$ cat src/rtl/traffic_pkg.sv
// rtl/traffic_pkg.sv - lamp encodings, state codes and ring order for traffic_ctrl_param
package traffic_pkg;

    localparam logic [3:0] C_RED    = 4'b1000;
    localparam logic [3:0] C_YELLOW = 4'b0100;
    localparam logic [3:0] C_LEFT   = 4'b0010;
    localparam logic [3:0] C_GREEN  = 4'b0001;
    localparam logic [3:0] C_NONE   = 4'b0000;
    localparam logic [1:0] W_RED    = 2'b10;
    localparam logic [1:0] W_GREEN  = 2'b01;
    localparam logic [1:0] W_NONE   = 2'b00;

    typedef enum logic [3:0] {
        IDLE    = 4'd0,
        H_GREEN = 4'd1,
        H_YEL1  = 4'd2,
        H_LEFT  = 4'd3,
        H_YEL2  = 4'd4,
        V_GREEN = 4'd5,
        V_YEL1  = 4'd6,
        V_LEFT  = 4'd7,
        V_YEL2  = 4'd8,
        NIGHT   = 4'd9
    } state_t;

    // Successor in the normal day ring; night diversion is decided by the caller.
    function automatic state_t ring_next(input state_t s);
        case (s)
            H_GREEN: return H_YEL1;
            H_YEL1:  return H_LEFT;
            H_LEFT:  return H_YEL2;
            H_YEL2:  return V_GREEN;
            V_GREEN: return V_YEL1;
            V_YEL1:  return V_LEFT;
            V_LEFT:  return V_YEL2;
            default: return H_GREEN;
        endcase
    endfunction

endpackage

$ cat src/rtl/tick_gen.sv
// rtl/tick_gen.sv - prescaler producing one phase tick every TICK_DIV clocks
module tick_gen #(
    parameter int TICK_DIV = 50_000_000
) (
    input  logic clk,
    input  logic reset,
    input  logic clr,
    output logic o_tick
);

    localparam int W = (TICK_DIV > 1) ? $clog2(TICK_DIV) : 1;

    logic [W-1:0] cnt;

    assign o_tick = (cnt == W'(TICK_DIV - 1));

    always_ff @(posedge clk or posedge reset) begin
        if (reset)
            cnt <= '0;
        else if (clr || o_tick)
            cnt <= '0;
        else
            cnt <= cnt + 1'b1;
    end

endmodule

$ cat src/rtl/traffic_ctrl_param.sv
// rtl/traffic_ctrl_param.sv - parametrised two-axis intersection controller with walkers and night mode
module traffic_ctrl_param
    import traffic_pkg::*;
#(
    parameter int TICK_DIV = 50_000_000,
    parameter int CNT_W    = 8,
    parameter int T_GREEN  = 20,
    parameter int T_YELLOW = 2,
    parameter int T_LEFT   = 10,
    parameter int T_FLASH  = 6
) (
    input  logic       clk,
    input  logic       reset,
    input  logic       i_start,
    input  logic       i_night,
    input  logic       i_h_walk_req,
    input  logic       i_v_walk_req,
    output logic [3:0] o_h_car_traffic,
    output logic [3:0] o_v_car_traffic,
    output logic [1:0] o_h_walker_traffic,
    output logic [1:0] o_v_walker_traffic,
    output logic [3:0] o_state,
    output logic       o_cycle_done
);

    state_t           state, state_n;
    logic [CNT_W-1:0] cnt, cnt_n;
    logic             tick, clr;
    logic             blink, blink_n;
    logic             h_req, h_req_n, v_req, v_req_n;
    logic             h_grant, h_grant_n, v_grant, v_grant_n;
    logic             done_n, in_flash;
    logic [3:0]       h_car_n, v_car_n;
    logic [1:0]       h_walk_n, v_walk_n, walk_lamp;

    assign clr     = (state == IDLE) || !i_start;
    assign o_state = state;

    tick_gen #(.TICK_DIV(TICK_DIV)) u_tick_gen (
        .clk    (clk),
        .reset  (reset),
        .clr    (clr),
        .o_tick (tick)
    );

    function automatic logic [CNT_W-1:0] phase_load(input state_t s);
        case (s)
            H_GREEN, V_GREEN:               return CNT_W'(T_GREEN - 1);
            H_YEL1, H_YEL2, V_YEL1, V_YEL2: return CNT_W'(T_YELLOW - 1);
            H_LEFT, V_LEFT:                 return CNT_W'(T_LEFT - 1);
            default:                        return '0;
        endcase
    endfunction

    always_comb begin
        state_n   = state;
        cnt_n     = cnt;
        blink_n   = blink;
        h_req_n   = h_req | i_h_walk_req;
        v_req_n   = v_req | i_v_walk_req;
        h_grant_n = h_grant;
        v_grant_n = v_grant;
        done_n    = 1'b0;
        if (!i_start) begin
            state_n   = IDLE;
            cnt_n     = '0;
            blink_n   = 1'b0;
            h_req_n   = 1'b0;
            v_req_n   = 1'b0;
            h_grant_n = 1'b0;
            v_grant_n = 1'b0;
        end else begin
            if (state == IDLE) begin
                state_n = H_GREEN;
            end else if (tick) begin
                if (state == NIGHT) begin
                    if (!i_night)
                        state_n = H_GREEN;
                end else if (cnt == '0) begin
                    state_n = ring_next(state);
                    if (state == V_YEL2) begin
                        done_n = 1'b1;
                        if (i_night)
                            state_n = NIGHT;
                    end
                end else begin
                    cnt_n = cnt - 1'b1;
                end
            end
            // A request on the entry clock is already folded into *_req_n, so it is granted now.
            if (state_n != state) begin
                cnt_n     = phase_load(state_n);
                blink_n   = 1'b0;
                h_grant_n = 1'b0;
                v_grant_n = 1'b0;
                if (state_n == H_GREEN) begin
                    v_grant_n = v_req_n;
                    v_req_n   = 1'b0;
                end
                if (state_n == V_GREEN) begin
                    h_grant_n = h_req_n;
                    h_req_n   = 1'b0;
                end
            end else if (tick && state != IDLE) begin
                // Re-phase the blink as the flash window opens so it always starts on GREEN.
                if ((state == H_GREEN || state == V_GREEN) && cnt == CNT_W'(T_FLASH))
                    blink_n = 1'b0;
                else
                    blink_n = ~blink;
            end
        end
    end

    always_comb begin
        in_flash  = (cnt_n < CNT_W'(T_FLASH));
        walk_lamp = (in_flash && blink_n) ? W_NONE : W_GREEN;
        h_car_n   = C_NONE;
        v_car_n   = C_NONE;
        h_walk_n  = W_NONE;
        v_walk_n  = W_NONE;
        case (state_n)
            H_GREEN, H_YEL1, H_LEFT, H_YEL2: begin
                v_car_n  = C_RED;
                h_walk_n = W_RED;
                v_walk_n = W_RED;
                case (state_n)
                    H_GREEN: begin
                        h_car_n = C_GREEN;
                        if (v_grant_n)
                            v_walk_n = walk_lamp;
                    end
                    H_LEFT:  h_car_n = C_LEFT;
                    default: h_car_n = C_YELLOW;
                endcase
            end
            V_GREEN, V_YEL1, V_LEFT, V_YEL2: begin
                h_car_n  = C_RED;
                h_walk_n = W_RED;
                v_walk_n = W_RED;
                case (state_n)
                    V_GREEN: begin
                        v_car_n = C_GREEN;
                        if (h_grant_n)
                            h_walk_n = walk_lamp;
                    end
                    V_LEFT:  v_car_n = C_LEFT;
                    default: v_car_n = C_YELLOW;
                endcase
            end
            NIGHT: begin
                h_car_n = blink_n ? C_NONE : C_YELLOW;
                v_car_n = blink_n ? C_NONE : C_YELLOW;
            end
            default: ;
        endcase
    end

    always_ff @(posedge clk or posedge reset) begin
        if (reset) begin
            state              <= IDLE;
            cnt                <= '0;
            blink              <= 1'b0;
            h_req              <= 1'b0;
            v_req              <= 1'b0;
            h_grant            <= 1'b0;
            v_grant            <= 1'b0;
            o_cycle_done       <= 1'b0;
            o_h_car_traffic    <= C_NONE;
            o_v_car_traffic    <= C_NONE;
            o_h_walker_traffic <= W_NONE;
            o_v_walker_traffic <= W_NONE;
        end else begin
            state              <= state_n;
            cnt                <= cnt_n;
            blink              <= blink_n;
            h_req              <= h_req_n;
            v_req              <= v_req_n;
            h_grant            <= h_grant_n;
            v_grant            <= v_grant_n;
            o_cycle_done       <= done_n;
            o_h_car_traffic    <= h_car_n;
            o_v_car_traffic    <= v_car_n;
            o_h_walker_traffic <= h_walk_n;
            o_v_walker_traffic <= v_walk_n;
        end
    end

endmodule

$ cat config.mk
export PLATFORM = asap7
export DESIGN_NAME = traffic_ctrl_param
export DESIGN_NICKNAME = d
export VERILOG_FILES = /design/src/rtl/traffic_pkg.sv /design/src/rtl/tick_gen.sv /design/src/rtl/traffic_ctrl_param.sv
export SDC_FILE = /design/constraint.sdc
export NUM_CORES = 1
export LEC_CHECK = 0
export BUFFER_PORTS_ARGS = -buffer_cell BUFx2_ASAP7_75t_R
export CAP_MARGIN = 20
export CORE_AREA = 1 1 10 10.2
export CORNER = TC
export CTS_BUF_LIST = BUFx8_ASAP7_75t_R
export CTS_CLUSTER_SIZE = 25
export DETAILED_ROUTE_END_ITERATION = 6
export DIE_AREA = 0 0 11 11.2
export PLACE_DENSITY = 0.89
export SLEW_MARGIN = 20
export SYNTH_ARGS = -nofsm -noshare
export SYNTH_HDL_FRONTEND = slang
export SYNTH_HIERARCHICAL = 1
export SYNTH_MINIMUM_KEEP_SIZE = 0
export SYNTH_SLANG_ARGS = --single-unit
$ cat constraint.sdc
# times in ps, capacitances in fF
create_clock -name clk -period 540 [get_ports clk]
set_input_delay 54 -clock clk [delete_from_list [all_inputs] [get_ports clk]]
set_output_delay 54 -clock clk [all_outputs]
set_load 10 [all_outputs]
==> impl.org, run 1 <==
** Worst setup path
- In this run the critical register-to-register path is launched from u_tick_gen/cnt[0]$_DFF_PP0_.
- For this run, the slowest stage of the critical path takes 78 ps.
- Largest fanout on the critical path :: 8
- Setup slack, reg-to-reg :: roughly 57 ps
- For this design, the slowest cell found on the critical path is DFFASRHQNx1.
- The setup path with the least slack is of type flip-flop to flip-flop.
- STA classifies the critical path endpoint as a flip-flop.
- FF-to-FF path depth :: 11
- Cells along the critical path :: OR5x1, OR4x1, NOR2x1, BUFx3, INVx1, AO32x1, OR4x2, AND4x2, AO32x1, NAND2x1, AND2x2
- Cell type with the highest occurrence count on the critical path :: AO32x1
- Type of origin of the critical path :: flip-flop
- The worst register-to-register path ends at o_h_walker_traffic[1]$_DFF_PP0_.
- For the worst setup path, the data arrival time is roughly 520 ps.
- Crit path required time :: around 570 ps

** Power and ir drop
- Dividing total power by cell area gives a power density of 3540 nW/um2.
- Overall power consumption after layout is estimated at between 0.15 and 0.2 mW.
- Static leakage :: between 30 and 40 nW
- The worst-case IR drop observed on VDD is 1460 uV.

** Drt
- After detailed routing, the total wire length is about 850 um.
- Number of DRC markers after the initial detailed-route iteration :: 168
- Drc violations :: 0
- Detailed-routing wirelength on M2 :: just over 300 um
- Mean number of vias per cell :: roughly 7.1
- Average routed wire per standard cell :: approximately 1.8 um
- Summed over all nets, wire length on M4 after detailed routing comes to between 100 and 150 um.
- Detailed routing placed a total of roughly 420 um of wire on M3.
- Initial DRT Pass Iterations :: 4
- The final route contains 3394 vias.
- Residual antenna-violating net count after detailed routing :: 0

** CTS
- Clock tree synthesis inserted a total of 5 buffers.
- Once the clock tree was built, the setup fixing pass inserted 0 buffers.
- Clock sink count :: 56
- CTS tree :: done
- PostCTS Resize Cnt :: 0
- Clock-pin slew was measured on the worst setup and hold paths at roughly 21 ps.
- Hold-fix buffers at CTS :: 0
- CTS placed an instance of BUFx8 at the clock tree root.
- Later-pin clock latency in the skew report :: 51 ps
- Maximum level of the CTS H-tree :: 2
- Counting along the longest clock path gives a buffer depth of 2.

** Timing
- Sum of negative setup slack :: 0 ps
- Slew at the pin with the worst max-slew slack :: between 200 and 250 ps
- Setup violations remaining at the end of the flow were counted as 0.
- Part of the cycle the worst path needs :: roughly nine tenths
- Unrepaired setup endpoints after global routing :: false
- The routed design could run at a clock period as short as about 480 ps.
- Static timing analysis puts the maximum clock frequency at a little over 2000 MHz.
- Worst slew margin :: between 30% and 40%
- The hold violation count in the final report is 0.
- Between clock sinks in the finished design, the worst skew comes to between 3 and 4 ps.
- Post-layout worst setup margin :: around 57 ps
- The max-slew violation total from the final report came to 0.

** Synthesis
- Netlist Area Pre-Place :: approximately 48 um2
- In the synthesized netlist the async set-or-reset flop fraction comes to 100%.
- The synthesized design spends more area on one cell type than any other, namely DFFASRHQNx1.
- Distinct cell type count after synthesis :: 38
- Of the total synthesized cell area, the portion taken by XOR and XNOR cells is 1.99%.
- Yosys warning total :: 33
- Simple-Gate Fraction of Synth Area :: approximately 30%
- Number of storage elements in the synthesis netlist :: 56
- Syn_area_per_cell :: around 0.14 um2
- Adder-cell area share of the yosys netlist :: 0%
- Main combinational cell family by area after synthesis :: simple AND/OR/NAND/NOR gates
- The synthesized netlist devotes between 15 and 20% of its cell area to compound gates.
- The synthesized design devotes to its leading area cell type roughly 44% of total area.
- Post-synthesis instance total :: ~340
- For this run, the leading register cell type out of synthesis is DFFASRHQNx1.
- Sequential cell area fraction in the yosys report :: a little over two fifths
- Synth top area cells :: DFFASRHQNx1 (44%), AND3x1 (5.4%), NAND2x1 (5.4%)

** Layout
- In the final layout, the multi-input gates occupy 23.4 um2.
- Compared with the post-synthesis result, the final layout area differs by 11.1%.
- Share of post-route cells with drive strength above 1 :: around a quarter
- Register area :: ~21 um2
- Core occupancy in the finished layout :: 67.3%
- Total of fill cells in the finished design :: 400
- The finished cells cover about 54 um2.
- Commonest non-fill, non-tap cells in the layout :: DFFASRHQNx1 (56), TIEHIx1 (56), INVx1 (39), AND3x1 (30), NAND2x1 (30)
- The repair_antennas step left the layout with diodes totalling 0.
- At the end of the flow, the number of nets in the layout was around 420.

** Floorplan
- The core region is about 80 um2.
- Area of the die :: about 120 um2
- Once the floorplan was initialized, standard cells occupied approximately three fifths of the core.
- After floorplanning, the core was divided into 33 placement rows.
- 23 I/O pins were placed.
- Die Ht :: about 11 um
- Chip width :: approximately 11 um

** Global route
- Maximum number of pins on one net before global-route repair :: 31
- Via count of the first global-routing pass :: approximately 3000
- Summed over all layers, the global routing overflow is 0.
- GRT Resource Usage Total :: under 10%
- Wire length of the first global-routing pass :: 1.41 mm

** Flow run
- Across the run, the number of max-cap violations was 0.

** Placement
- The congestion estimate from routability-driven global placement came to between 0.5 and 0.6.
- Setup WS pre-CTS :: 66.2 ps
- In this run the tool buffered the top-level ports with 22 buffer cells.
- After legalization and detailed placement, the total HPWL measured ~610 um.
- Once placement finished, the instance area stood at between 50 and 60 um2.

** Outcome
- The run finished with clean final reports.

** Worst hold path
- The path class of the tightest hold or removal check is input port to asynchronous set/reset pin.
==> metal layers <==
layer	vias up	GRT usage, %	share of wire [%]
M1	1276	-	-
M2	1853	21.3	36
M3	248	16.8	49
M4	17	2.18	13
M5	0	1.72	1.5
M6	0	0	0
M7	-	0	0
==> cell families after synthesis <==
kind of cell    Yosys count
simple gates            158
compound gates           61
other cells               2
buf+inv                  59
xor+xnor                  6
flops                    56
==> flip-flops by register name (all words and copies together) (netlist names) <==
name / count
blink: 1
cnt: 8
h_grant: 1
h_req: 1
o_cycle_done: 1
o_h_car_traffic: 4
o_h_walker_traffic: 2
o_state: 4
o_v_car_traffic: 4
o_v_walker_traffic: 2
u_tick_gen/cnt: 26
v_grant: 1
v_req: 1
==> final cells by class <==
| type | count | area share [%] |
|---|---|---|
| multi-input cells | 225 | 43.5 |
| flip-flops and latches | 56 | 39.5 |
| tie cells | 56 | 4.55 |
| well taps | 66 | 3.58 |
| inverters | 42 | 3.50 |
| repair buffers | 24 | 3.31 |
| clock buffers | 5 | 1.63 |
| clock inverters | 3 | 0.515 |
==> cells in the mapped netlist (all sizes together), types with 8 or more instances <==
| master | instances |
|---|---|
| DFFASRHQN | 56 |
| INV | 42 |
| AND3 | 33 |
| NAND2 | 30 |
| OR4 | 25 |
| AND2 | 24 |
| BUF | 17 |
| OR3 | 14 |
| NOR2 | 12 |
| AO21 | 10 |
| OA211 | 10 |
| AOI21 | 9 |
| OA21 | 8 |
==> stage by stage <==
| step | instances | hold slack [ps] |
|---|---|---|
| after floorplan | 396 | 63.9 |
| after global placement | 469 | 67.7 |
| after detailed placement | 469 | 69.2 |
| after CTS | 477 | 48.2 |
| after global routing | 477 | 32.4 |
| final | 477 | 29.0 |
==> power breakdown <==
group / total [mW] / internal [mW] / switching, mW
clock: 0.0783 / 0.0349 / 0.0434
combinational: 0.0343 / 0.0105 / 0.0238
sequential: 0.0779 / 0.0747 / 0.00316
total: 0.191 / 0.120 / 0.0704
==> worst max-delay path by stage <==
stage | from | endpoint | cells past startpoint
after CTS | u_tick_gen/cnt[0]$_DFF_PP0_ | o_h_walker_traffic[1]$_DFF_PP0_ | 11
after global placement | u_tick_gen/cnt[0]$_DFF_PP0_ | o_v_walker_traffic[1]$_DFF_PP0_ | 11
after detailed placement | u_tick_gen/cnt[0]$_DFF_PP0_ | o_h_walker_traffic[1]$_DFF_PP0_ | 11
after floorplan | u_tick_gen/cnt[0]$_DFF_PP0_ | o_v_walker_traffic[1]$_DFF_PP0_ | 9
after global routing | u_tick_gen/cnt[0]$_DFF_PP0_ | o_h_walker_traffic[1]$_DFF_PP0_ | 11
final | u_tick_gen/cnt[0]$_DFF_PP0_ | o_h_walker_traffic[1]$_DFF_PP0_ | 11
==> worst max-delay path, delay by kind of cell, from the launching register on <==
kind	cells	cell delay [ps]
AOI/OAI and AO/OA	2	66
and+or+nand+nor	7	275
buffers and inverters	2	45
DFF	1	78
Note: power is estimated with default switching activity, not from simulation.
==> run 2: changes to the inputs <==
--- a/config.mk
+++ b/config.mk
@@ -5,15 +5,16 @@
 export SDC_FILE = /design/constraint.sdc
 export NUM_CORES = 1
 export LEC_CHECK = 0
+export ABC_AREA = 1
 export BUFFER_PORTS_ARGS = -buffer_cell BUFx2_ASAP7_75t_R
 export CAP_MARGIN = 20
-export CORE_AREA = 1 1 10 10.2
+export CORE_AREA = 1 1 10.7 10.9
 export CORNER = TC
 export CTS_BUF_LIST = BUFx8_ASAP7_75t_R
 export CTS_CLUSTER_SIZE = 25
 export DETAILED_ROUTE_END_ITERATION = 6
-export DIE_AREA = 0 0 11 11.2
-export PLACE_DENSITY = 0.89
+export DIE_AREA = 0 0 11.7 11.9
+export PLACE_DENSITY = 0.9
 export SLEW_MARGIN = 20
 export SYNTH_ARGS = -nofsm -noshare
 export SYNTH_HDL_FRONTEND = slang
==> impl.org, run 2 <==
** Outcome
- Status :: finished clean (unchanged)

** Worst setup path
- The end of the worst register-to-register path was o_v_walker_traffic[0]$_DFF_PP0_ (was o_h_walker_traffic[1]$_DFF_PP0_).
- The kind of end point of the critical path was a flip-flop (unchanged).
- The arrival time at the worst endpoint is 506 ps (was 517 ps).
- Category of the most critical setup path :: flip-flop to flip-flop (unchanged)
- The worst flop-to-flop path startpoint is u_tick_gen/cnt[0]$_DFF_PP0_ (unchanged).
- Crit path required time :: 574 ps (was 575 ps)
- FF-to-FF path depth :: 16 (was 11)
- Largest fanout on the critical path :: 5 (was 8)
- The worst setup slack for register-to-register paths came to 68 ps (was 57 ps).
- The kind of start point of the critical path was a flip-flop (unchanged).

** Synthesis
- Syn_area_per_cell :: 0.134 um2 (was 0.141 um2)
- Portion of synthesized cell area occupied by the leading cell type :: 37.1% (was 43.9%)
- The synthesized netlist cell count is 428 (was 342).
- Leading post-synthesis cells by instance count: NOR2x1 (88), INVx1 (58), DFFASRHQNx1 (56), NAND2x1 (53), OAI21x1 (25) (was DFFASRHQNx1 (56), INVx1 (40), AND3x1 (30), NAND2x1 (30), OR4x1 (24)).
- The count of yosys warnings during synthesis is 33 (unchanged).
- Synth top area cells :: DFFASRHQNx1 (37%), NOR2x1 (13%), NAND2x1 (8.1%) (was DFFASRHQNx1 (44%), AND3x1 (5.4%), NAND2x1 (5.4%))
- Sequential cell area fraction in the yosys report :: 37.1% (was 43.9%)
- Prevailing post-synth register cell :: DFFASRHQNx1 (unchanged)
- The dominant cell type by area after synthesis is DFFASRHQNx1 (unchanged).
- Async SR Flop Fraction :: 100% (unchanged)
- Library cell with the highest instance count after synthesis :: NOR2x1 (was DFFASRHQNx1)
- The cell area after synthesis came to 57.3 um2 (was 48.4 um2).
- The number of distinct library cells after synthesis is 35 (was 38).
- The synthesized flop and latch total is 56 (unchanged).

** Drt
- Average routed wire per standard cell :: 1.58 um (was 1.78 um)
- M4 routed WL :: 59 um (was 110 um)
- The length of routed wiring on M2 was 312 um (was 306 um).
- Wire length on M3 :: 526 um (was 416 um)
- Drc violations :: 0 (unchanged)
- Mean number of vias per cell :: 6.08 (was 7.12)
- Residual antenna-violating net count after detailed routing :: 0 (unchanged)
- Wire length reported by the detailed router :: 913 um (was 847 um)
- The first-pass iteration count of the detailed router is 4 (unchanged).
- The via count came to 3512 (was 3394).
- The number of violations reported at the end of detailed-routing iteration 0 was 33 (was 168).

** Power and ir drop
- The static leakage was 43.0 nW (was 36.2 nW).
- Total net switching power :: 0.0772 mW (was 0.0704 mW)
- The share of power burned in registers was 38.8% (was 40.9%).
- Total internal power :: 0.122 mW (was 0.120 mW)
- Total power density per cell area :: 3120 nW/um2 (was 3540 nW/um2)
- Switching portion of total power :: 38.7% (was 36.9%)
- Combinational share of power :: 19.6% (was 18.0%)
- Share of power burned in the clock network :: 41.6% (was 41.1%)
- The worst IR drop on VDD came to 1500 uV (was 1460 uV).

** CTS
- The deepest level of the CTS H-tree was 2 (unchanged).
- Clock tree root buffer cell :: BUFx8 (unchanged)
- Clock transition at the register clock pins on the worst setup and hold paths after CTS :: 24 ps (was 21 ps)
- Later-pin clock latency in the skew report :: 51 ps (about the same)
- The number of hold buffers added after cts came to 0 (unchanged).
- Setup fix buffers added after clock tree synthesis :: 0 (unchanged)
- The total clock sinks came to 56 (unchanged).
- Clock buffer count from CTS :: 5 (unchanged)
- The number of buffers between clock root and the deepest sink was 2 (unchanged).
- The number of cells upsized or downsized after cts is 0 (unchanged).
- The CTS tree was done (unchanged).

** Global route
- Wire length of the first global-routing pass :: 1.51 mm (was 1.41 mm)
- Via count of the first global-routing pass :: 3397 (was 2993)
- Maximum number of pins on one net before global-route repair :: 31 (unchanged)
- GRT Resource Usage Total :: 8.30% (was 8.58%)
- The most used routing layer in global routing is M3 (was M2).
- The global-route M3 utilization was 19.8% (was 16.8%).
- The fraction of M2 tracks used by global routing is 17.0% (was 21.3%).
- The M4 track demand over resource was 1.62% (was 2.18%).
- The overall overflow remaining after global route came to 0 (unchanged).

** Timing
- The slew at the pin closest to its max-slew limit is 230 ps (was 217 ps).
- The post-route minimum period is 472 ps (was 483 ps).
- Unrepaired setup endpoints after global routing: false (unchanged).
- The post-route setup TNS came to 0 ps (unchanged).
- The total of endpoints with negative setup slack in the final report is 0 (unchanged).
- Part of the cycle the worst path needs :: 87.4% (was 89.4%)
- The hold violation count in the final report was 0 (unchanged).
- Number of max-slew violations in the final report :: 0 (unchanged)
- The worst-case setup margin in the final layout is 68.2 ps (was 57.4 ps).
- Clock Skews :: 3.66 ps (was 3.72 ps)
- Fmax achieved :: 2120 MHz (was 2070 MHz)
- Worst slew margin :: 28.2% (was 32.1%)

** Layout
- The library cell used most frequently in the layout, excluding fill and tap cells, is NOR2x1.
- Number of flip-flops in the largest register :: 26 (unchanged)
- The fraction of final layout cells sized beyond drive strength 1 was 22.3% (was 24.6%).
- Total of fill cells in the finished design :: 465 (was 400)
- The final net count is 511 (was 416).
- Synthesis-to-layout area growth :: 11.6% (was 11.1%)
- The register bank with the most flops was u_tick_gen/cnt (unchanged).
- Antenna Diode Count :: 0 (unchanged)
- Commonest non-fill, non-tap cells in the layout: NOR2x1 (88), INVx1 (58), DFFASRHQNx1 (56), TIEHIx1 (56), NAND2x1 (53) (was DFFASRHQNx1 (56), TIEHIx1 (56), INVx1 (39), AND3x1 (30), NAND2x1 (30)).
- Top flop regs: u_tick_gen/cnt x26, cnt x8 (unchanged).
- The final instance area came to 63.9 um2 (was 53.8 um2).

** Placement
- Post-detailed-placement cell area :: 62.3 um2 (was 52.6 um2)
- GPL Wtd Cong :: 0.555 (was 0.562)
- The estimated wirelength of the detail-placed design is 708 um (was 613 um).
- The number of buffers added on ports was 22 (unchanged).
- The worst setup slack after placement came to 74.6 ps (was 66.2 ps).

** Flow run
- Count of maximum capacitance violations :: 0 (unchanged)

** Floorplan
- Standard cell core area :: 94.0 um2 (was 79.9 um2)
- Chip width :: 11.7 um (was 11 um)
- Area of the die :: 139 um2 (was 123 um2)
- Site row count :: 36 (was 33)
- Die Ht :: 11.9 um (was 11.2 um)
- Number of ports placed on the die boundary :: 23 (unchanged)
- The starting density of the core was 61.0% (was 60.6%).

** Worst hold path
- Class of the tightest hold or removal check :: input port to asynchronous set/reset pin (unchanged)
[run 2: cell count changes after synthesis, sizes merged, moves of 11 or more]
| cell | change |
|---|---|
| NOR2 | +88 |
| NAND2 | +37 |
| AND3 | -25 |
| INV | +24 |
| OR4 | -24 |
| OAI21 | +18 |
| NAND3 | +11 |
| OR3 | -11 |
[run 2: worst max-delay path, stage by stage (launching register included)]
cell and delay [ps]:
DFFASRHQNx1 75, NOR2x2 26, NAND2x2 27, NOR2x2 21
NAND2x2 18, NOR2x1 25, INVx1 34, AO21x1 38
INVx1 20, NAND2x2 24, NOR2x1 26, AO21x1 35
NAND3x1 21, NOR2x1 14, NAND2x1 17, NOR2x1 17
NOR2x1 13
[run 2: kinds of logic after synthesis]
family | synth area share, %
AO/OA/AOI/OAI | 11.7
XOR/XNOR | 4.48
buffers and inverters | 7.26
flip-flops | 37.1
other | 0.153
AND/OR/NAND/NOR | 39.4
[run 2: power by group through the flow]
stage               clock network (mW)  logic, mW  registers [mW]
finish                          0.0828     0.0391          0.0773
global route                    0.0875     0.0408          0.0774
CTS                             0.0841     0.0383          0.0774
detailed placement                   0     0.0382          0.0796
global placement                     0     0.0378          0.0795
floorplan                            0     0.0357          0.0787
[run 2: how the worst max path moves through the flow]
stage	from	to	slack, ps
2_1_floorplan	u_tick_gen/cnt[0]$_DFF_PP0_	o_h_walker_traffic[0]$_DFF_PP0_	103
3_3_place_gp	u_tick_gen/cnt[0]$_DFF_PP0_	o_h_walker_traffic[0]$_DFF_PP0_	85
3_5_place_dp	u_tick_gen/cnt[0]$_DFF_PP0_	o_v_walker_traffic[0]$_DFF_PP0_	75
4_1_cts	u_tick_gen/cnt[0]$_DFF_PP0_	o_v_walker_traffic[0]$_DFF_PP0_	73
5_1_grt	u_tick_gen/cnt[0]$_DFF_PP0_	o_v_walker_traffic[0]$_DFF_PP0_	49
6_report	u_tick_gen/cnt[0]$_DFF_PP0_	o_v_walker_traffic[0]$_DFF_PP0_	68
[run 2: routing by layer]
metal	vias to the layer above	part of all wire, %
M1	1399	-
M6	0	0
M2	1954	34
M7	-	0
M4	19	6.5
M5	0	1.6
M3	140	58
[run 2: final cells by class]
cell class	instances	area, um2	area share [%]
Multi-Input combinational cell	295	31.8	49.8
Sequential cell	56	21.2	33.2
Inverter	66	3.08	4.82
Tie cell	56	2.45	3.83
Tap cell	72	2.10	3.29
Timing Repair Buffer	25	1.98	3.10
Clock buffer	5	0.875	1.37
Clock inverter	3	0.379	0.593
[run 2: metrics by stage]
stage	total power [mW]	utilization [%]	cells	hold WS, ps
2_1_floorplan	0.114	-	482	59.8
4_1_cts	0.200	67.7	576	39.1
3_5_place_dp	0.118	66.4	568	79.4
5_1_grt	0.206	68.0	578	10.9
6_report	0.199	68.0	578	11.8
3_3_place_gp	0.117	66.4	568	77.9
==> run 3: changes to the inputs <==
--- a/config.mk
+++ b/config.mk
@@ -15,6 +15,8 @@
 export DETAILED_ROUTE_END_ITERATION = 6
 export DIE_AREA = 0 0 11.7 11.9
 export PLACE_DENSITY = 0.9
+export RECOVER_POWER = 25
+export SKIP_CTS_REPAIR_TIMING = 1
 export SLEW_MARGIN = 20
 export SYNTH_ARGS = -nofsm -noshare
 export SYNTH_HDL_FRONTEND = slang
==> impl.org, run 3 (same netlist as run 2, synthesis figures left out) <==
** Layout
- The most common library cell in the layout ignoring fill and taps is NOR2x1 (unchanged).
- Synthesis-to-layout area growth :: 11.3% (was 11.6%)
- Number of flip-flops in the largest register :: 26 (unchanged)
- Total of fill cells in the finished design :: 467 (was 465)
- The final net count is 511 (unchanged).
- Register area :: 21.2 um2 (unchanged)
- Commonest non-fill, non-tap cells in the layout: NOR2x1 (88), INVx1 (58), DFFASRHQNx1 (56), TIEHIx1 (56), NAND2x1 (53) (unchanged).
- Top flop regs :: u_tick_gen/cnt x26, cnt x8 (unchanged)
- The fraction of final layout cells sized beyond drive strength 1 was 22.3% (unchanged).
- The combined area of the multi-input logic cells is 31.8 um2 (unchanged).
- The number of antenna cells inserted was 0 (unchanged).
- Register with the most flip-flops :: u_tick_gen/cnt (unchanged)

** Power and ir drop
- The worst IR drop on VDD came to 1500 uV (about the same).
- The total power is 0.199 mW (about the same).
- The static leakage was 42.7 nW (was 43.0 nW).
- Total power density per cell area :: 3120 nW/um2 (about the same)

** Placement
- The worst setup slack after placement was 74.6 ps (unchanged).
- The routability congestion estimate is 0.555 (unchanged).
- The number of buffers added on ports is 22 (unchanged).
- Final HPWL DP :: 708 um (unchanged)

** Drt
- Number of DRC markers after the initial detailed-route iteration :: 33 (unchanged)
- M4 routed WL :: 57 um (was 59 um)
- The post-route antenna net violation count is 0 (unchanged).
- Mean number of vias per cell :: 6.08 (unchanged)
- The number of remaining DRC errors came to 0 (unchanged).
- The length of routed wiring on M2 was 313 um (was 312 um).
- The final routed wire length divided by cell count is 1.58 um (unchanged).
- The wire length on M3 is 526 um (unchanged).
- Wire length reported by the detailed router :: 913 um (unchanged)
- The first-pass iteration count of the detailed router came to 4 (unchanged).
- The via count was 3512 (unchanged).

** Timing
- The total of endpoints with negative setup slack in the final report came to 0 (unchanged).
- The slew at the pin closest to its max-slew limit is 230 ps (unchanged).
- Clock period minus final worst setup slack :: 472 ps (about the same)
- Part of the cycle the worst path needs :: 87.4% (about the same)
- Sum of negative setup slack :: 0 ps (unchanged)
- Fmax achieved :: 2120 MHz (about the same)
- The normalized max-slew margin was 28.2% (unchanged).
- The hold violation count in the final report came to 0 (unchanged).
- Post-layout worst setup margin :: 68.2 ps (about the same)
- The worst setup skew after layout came to 3.71 ps (was 3.66 ps).
- Unrepaired setup endpoints after global routing: false (unchanged).
- Number of max-slew violations in the final report :: 0 (unchanged)

** Worst setup path
- Critical path data arrival time :: 506 ps (about the same)
- The end of the worst register-to-register path is o_v_walker_traffic[0]$_DFF_PP0_ (unchanged).
- The worst setup slack for register-to-register paths was 68 ps (about the same).
- Type of origin of the critical path :: flip-flop (unchanged)
- Crit path required time :: 574 ps (about the same)
- Largest incremental delay on the critical path :: 75 ps (about the same)
- The length in cells of the worst reg-to-reg path came to 16 (unchanged).
- Cells along the critical path :: NOR2x2, NAND2x2, NOR2x2, NAND2x2, NOR2x1, INVx1, AO21x1, INVx1, NAND2x2, NOR2x1, AO21x1, NAND3x1, NOR2x1, NAND2x1, NOR2x1, NOR2x1 (unchanged)
- The maximum fanout count along the critical path was 5 (unchanged).
- Cell type with the highest occurrence count on the critical path :: NOR2x1 (unchanged)
- Worst reg2reg startpoint :: u_tick_gen/cnt[0]$_DFF_PP0_ (unchanged)
- The critical path class is flip-flop to flip-flop (unchanged).
- The kind of end point of the critical path is a flip-flop (unchanged).
- The standard cell with the maximum stage delay on the critical path is DFFASRHQNx1 (unchanged).

** Global route
- Via count of the first global-routing pass :: 3397 (unchanged)
- Maximum number of pins on one net before global-route repair :: 31 (unchanged)
- Wire length of the first global-routing pass :: 1.51 mm (unchanged)
- The overall overflow remaining after global route came to 0 (unchanged).
- GRT Resource Usage Total :: 8.30% (unchanged)

** CTS
- Clock transition at the register clock pins on the worst setup and hold paths after CTS :: 24 ps (about the same)
- The total clock sinks was 56 (unchanged).
- The deepest level of the CTS H-tree is 2 (unchanged).
- The insertion delay to the later sink of the worst-skew pair came to 51 ps (about the same).
- Deepest clock path buffer count :: 2 (unchanged)
- CTS tree :: done (unchanged)
- The root buffer cell is BUFx8 (unchanged).
- Clock buffer count from CTS :: 5 (unchanged)

** Floorplan
- The floorplan die height was 11.9 um (unchanged).
- The starting density of the core came to 61.0% (unchanged).
- The count of boundary I/O pins was 23 (unchanged).
- The area of the die was 139 um2 (unchanged).
- The width of the die is 11.7 um (unchanged).
- Standard cell core area :: 94.0 um2 (unchanged)
- Site row count :: 36 (unchanged)

** Outcome
- Status :: finished clean (unchanged)

** Flow run
- The number of violations of the max-capacitance limit was 0 (unchanged).

** Worst hold path
- Class of the tightest hold or removal check :: input port to asynchronous set/reset pin (unchanged)
-- run 3: cell count changes in the layout (fill, tap and decap cells not counted) --
cell | before | now
BUFx2 | 22 | 24
BUFx6f | 2 | 0
-- run 3: worst max-delay path by stage --
| stage | start | end | slack [ps] | cells past startpoint |
|---|---|---|---|---|
| 2_1_floorplan | u_tick_gen/cnt[0]$_DFF_PP0_ | o_h_walker_traffic[0]$_DFF_PP0_ | 103 | 16 |
| 3_3_place_gp | u_tick_gen/cnt[0]$_DFF_PP0_ | o_h_walker_traffic[0]$_DFF_PP0_ | 85 | 16 |
| 3_5_place_dp | u_tick_gen/cnt[0]$_DFF_PP0_ | o_v_walker_traffic[0]$_DFF_PP0_ | 75 | 16 |
| 4_1_cts | u_tick_gen/cnt[0]$_DFF_PP0_ | o_v_walker_traffic[0]$_DFF_PP0_ | 73 | 16 |
| 5_1_grt | u_tick_gen/cnt[0]$_DFF_PP0_ | o_v_walker_traffic[0]$_DFF_PP0_ | 49 | 16 |
| 6_report | u_tick_gen/cnt[0]$_DFF_PP0_ | o_v_walker_traffic[0]$_DFF_PP0_ | 68 | 16 |
-- run 3: area by class of cell --
class	instances	share of cell area (%)
multi-input cells	295	49.9
flip-flops and latches	56	33.3
inverters	66	4.83
tie cells	56	3.84
well taps	72	3.29
repair buffers	25	2.88
clock buffers	5	1.37
clock inverters	3	0.595
-- run 3: critical path, delay by kind of cell (launching register included) --
family | cells | cell delay [ps]
buf+inv | 2 | 54
compound gates | 2 | 73
flops | 1 | 75
simple gates | 12 | 248
-- run 3: metal layers --
metal	global-route usage, %	share of wire [%]	vias to the layer above
M7	0	0	-
M6	0	0	0
M5	1.49	1.6	0
M4	1.62	6.2	19
M3	19.8	58	141
M2	17.0	34	1953
M1	-	-	1399
-- run 3: through the flow --
step / area [um2] / instances / utilization, % / hold slack (ps)
floorplan: 59.6 / 482 / - / 59.8
finish: 63.7 / 578 / 67.8 / 10.0
global placement: 62.3 / 568 / 66.4 / 77.9
global route: 63.7 / 578 / 67.8 / 9.23
detailed placement: 62.3 / 568 / 66.4 / 79.4
CTS: 63.6 / 576 / 67.7 / 39.1
-- run 3: where the power goes --
part / leakage, nW / internal, mW / switching (mW) / total (mW)
clock network: 1.71 / 0.0363 / 0.0465 / 0.0828
registers: 8.19 / 0.0744 / 0.00286 / 0.0773
logic: 32.8 / 0.0109 / 0.0278 / 0.0387
total: 42.7 / 0.122 / 0.0771 / 0.199
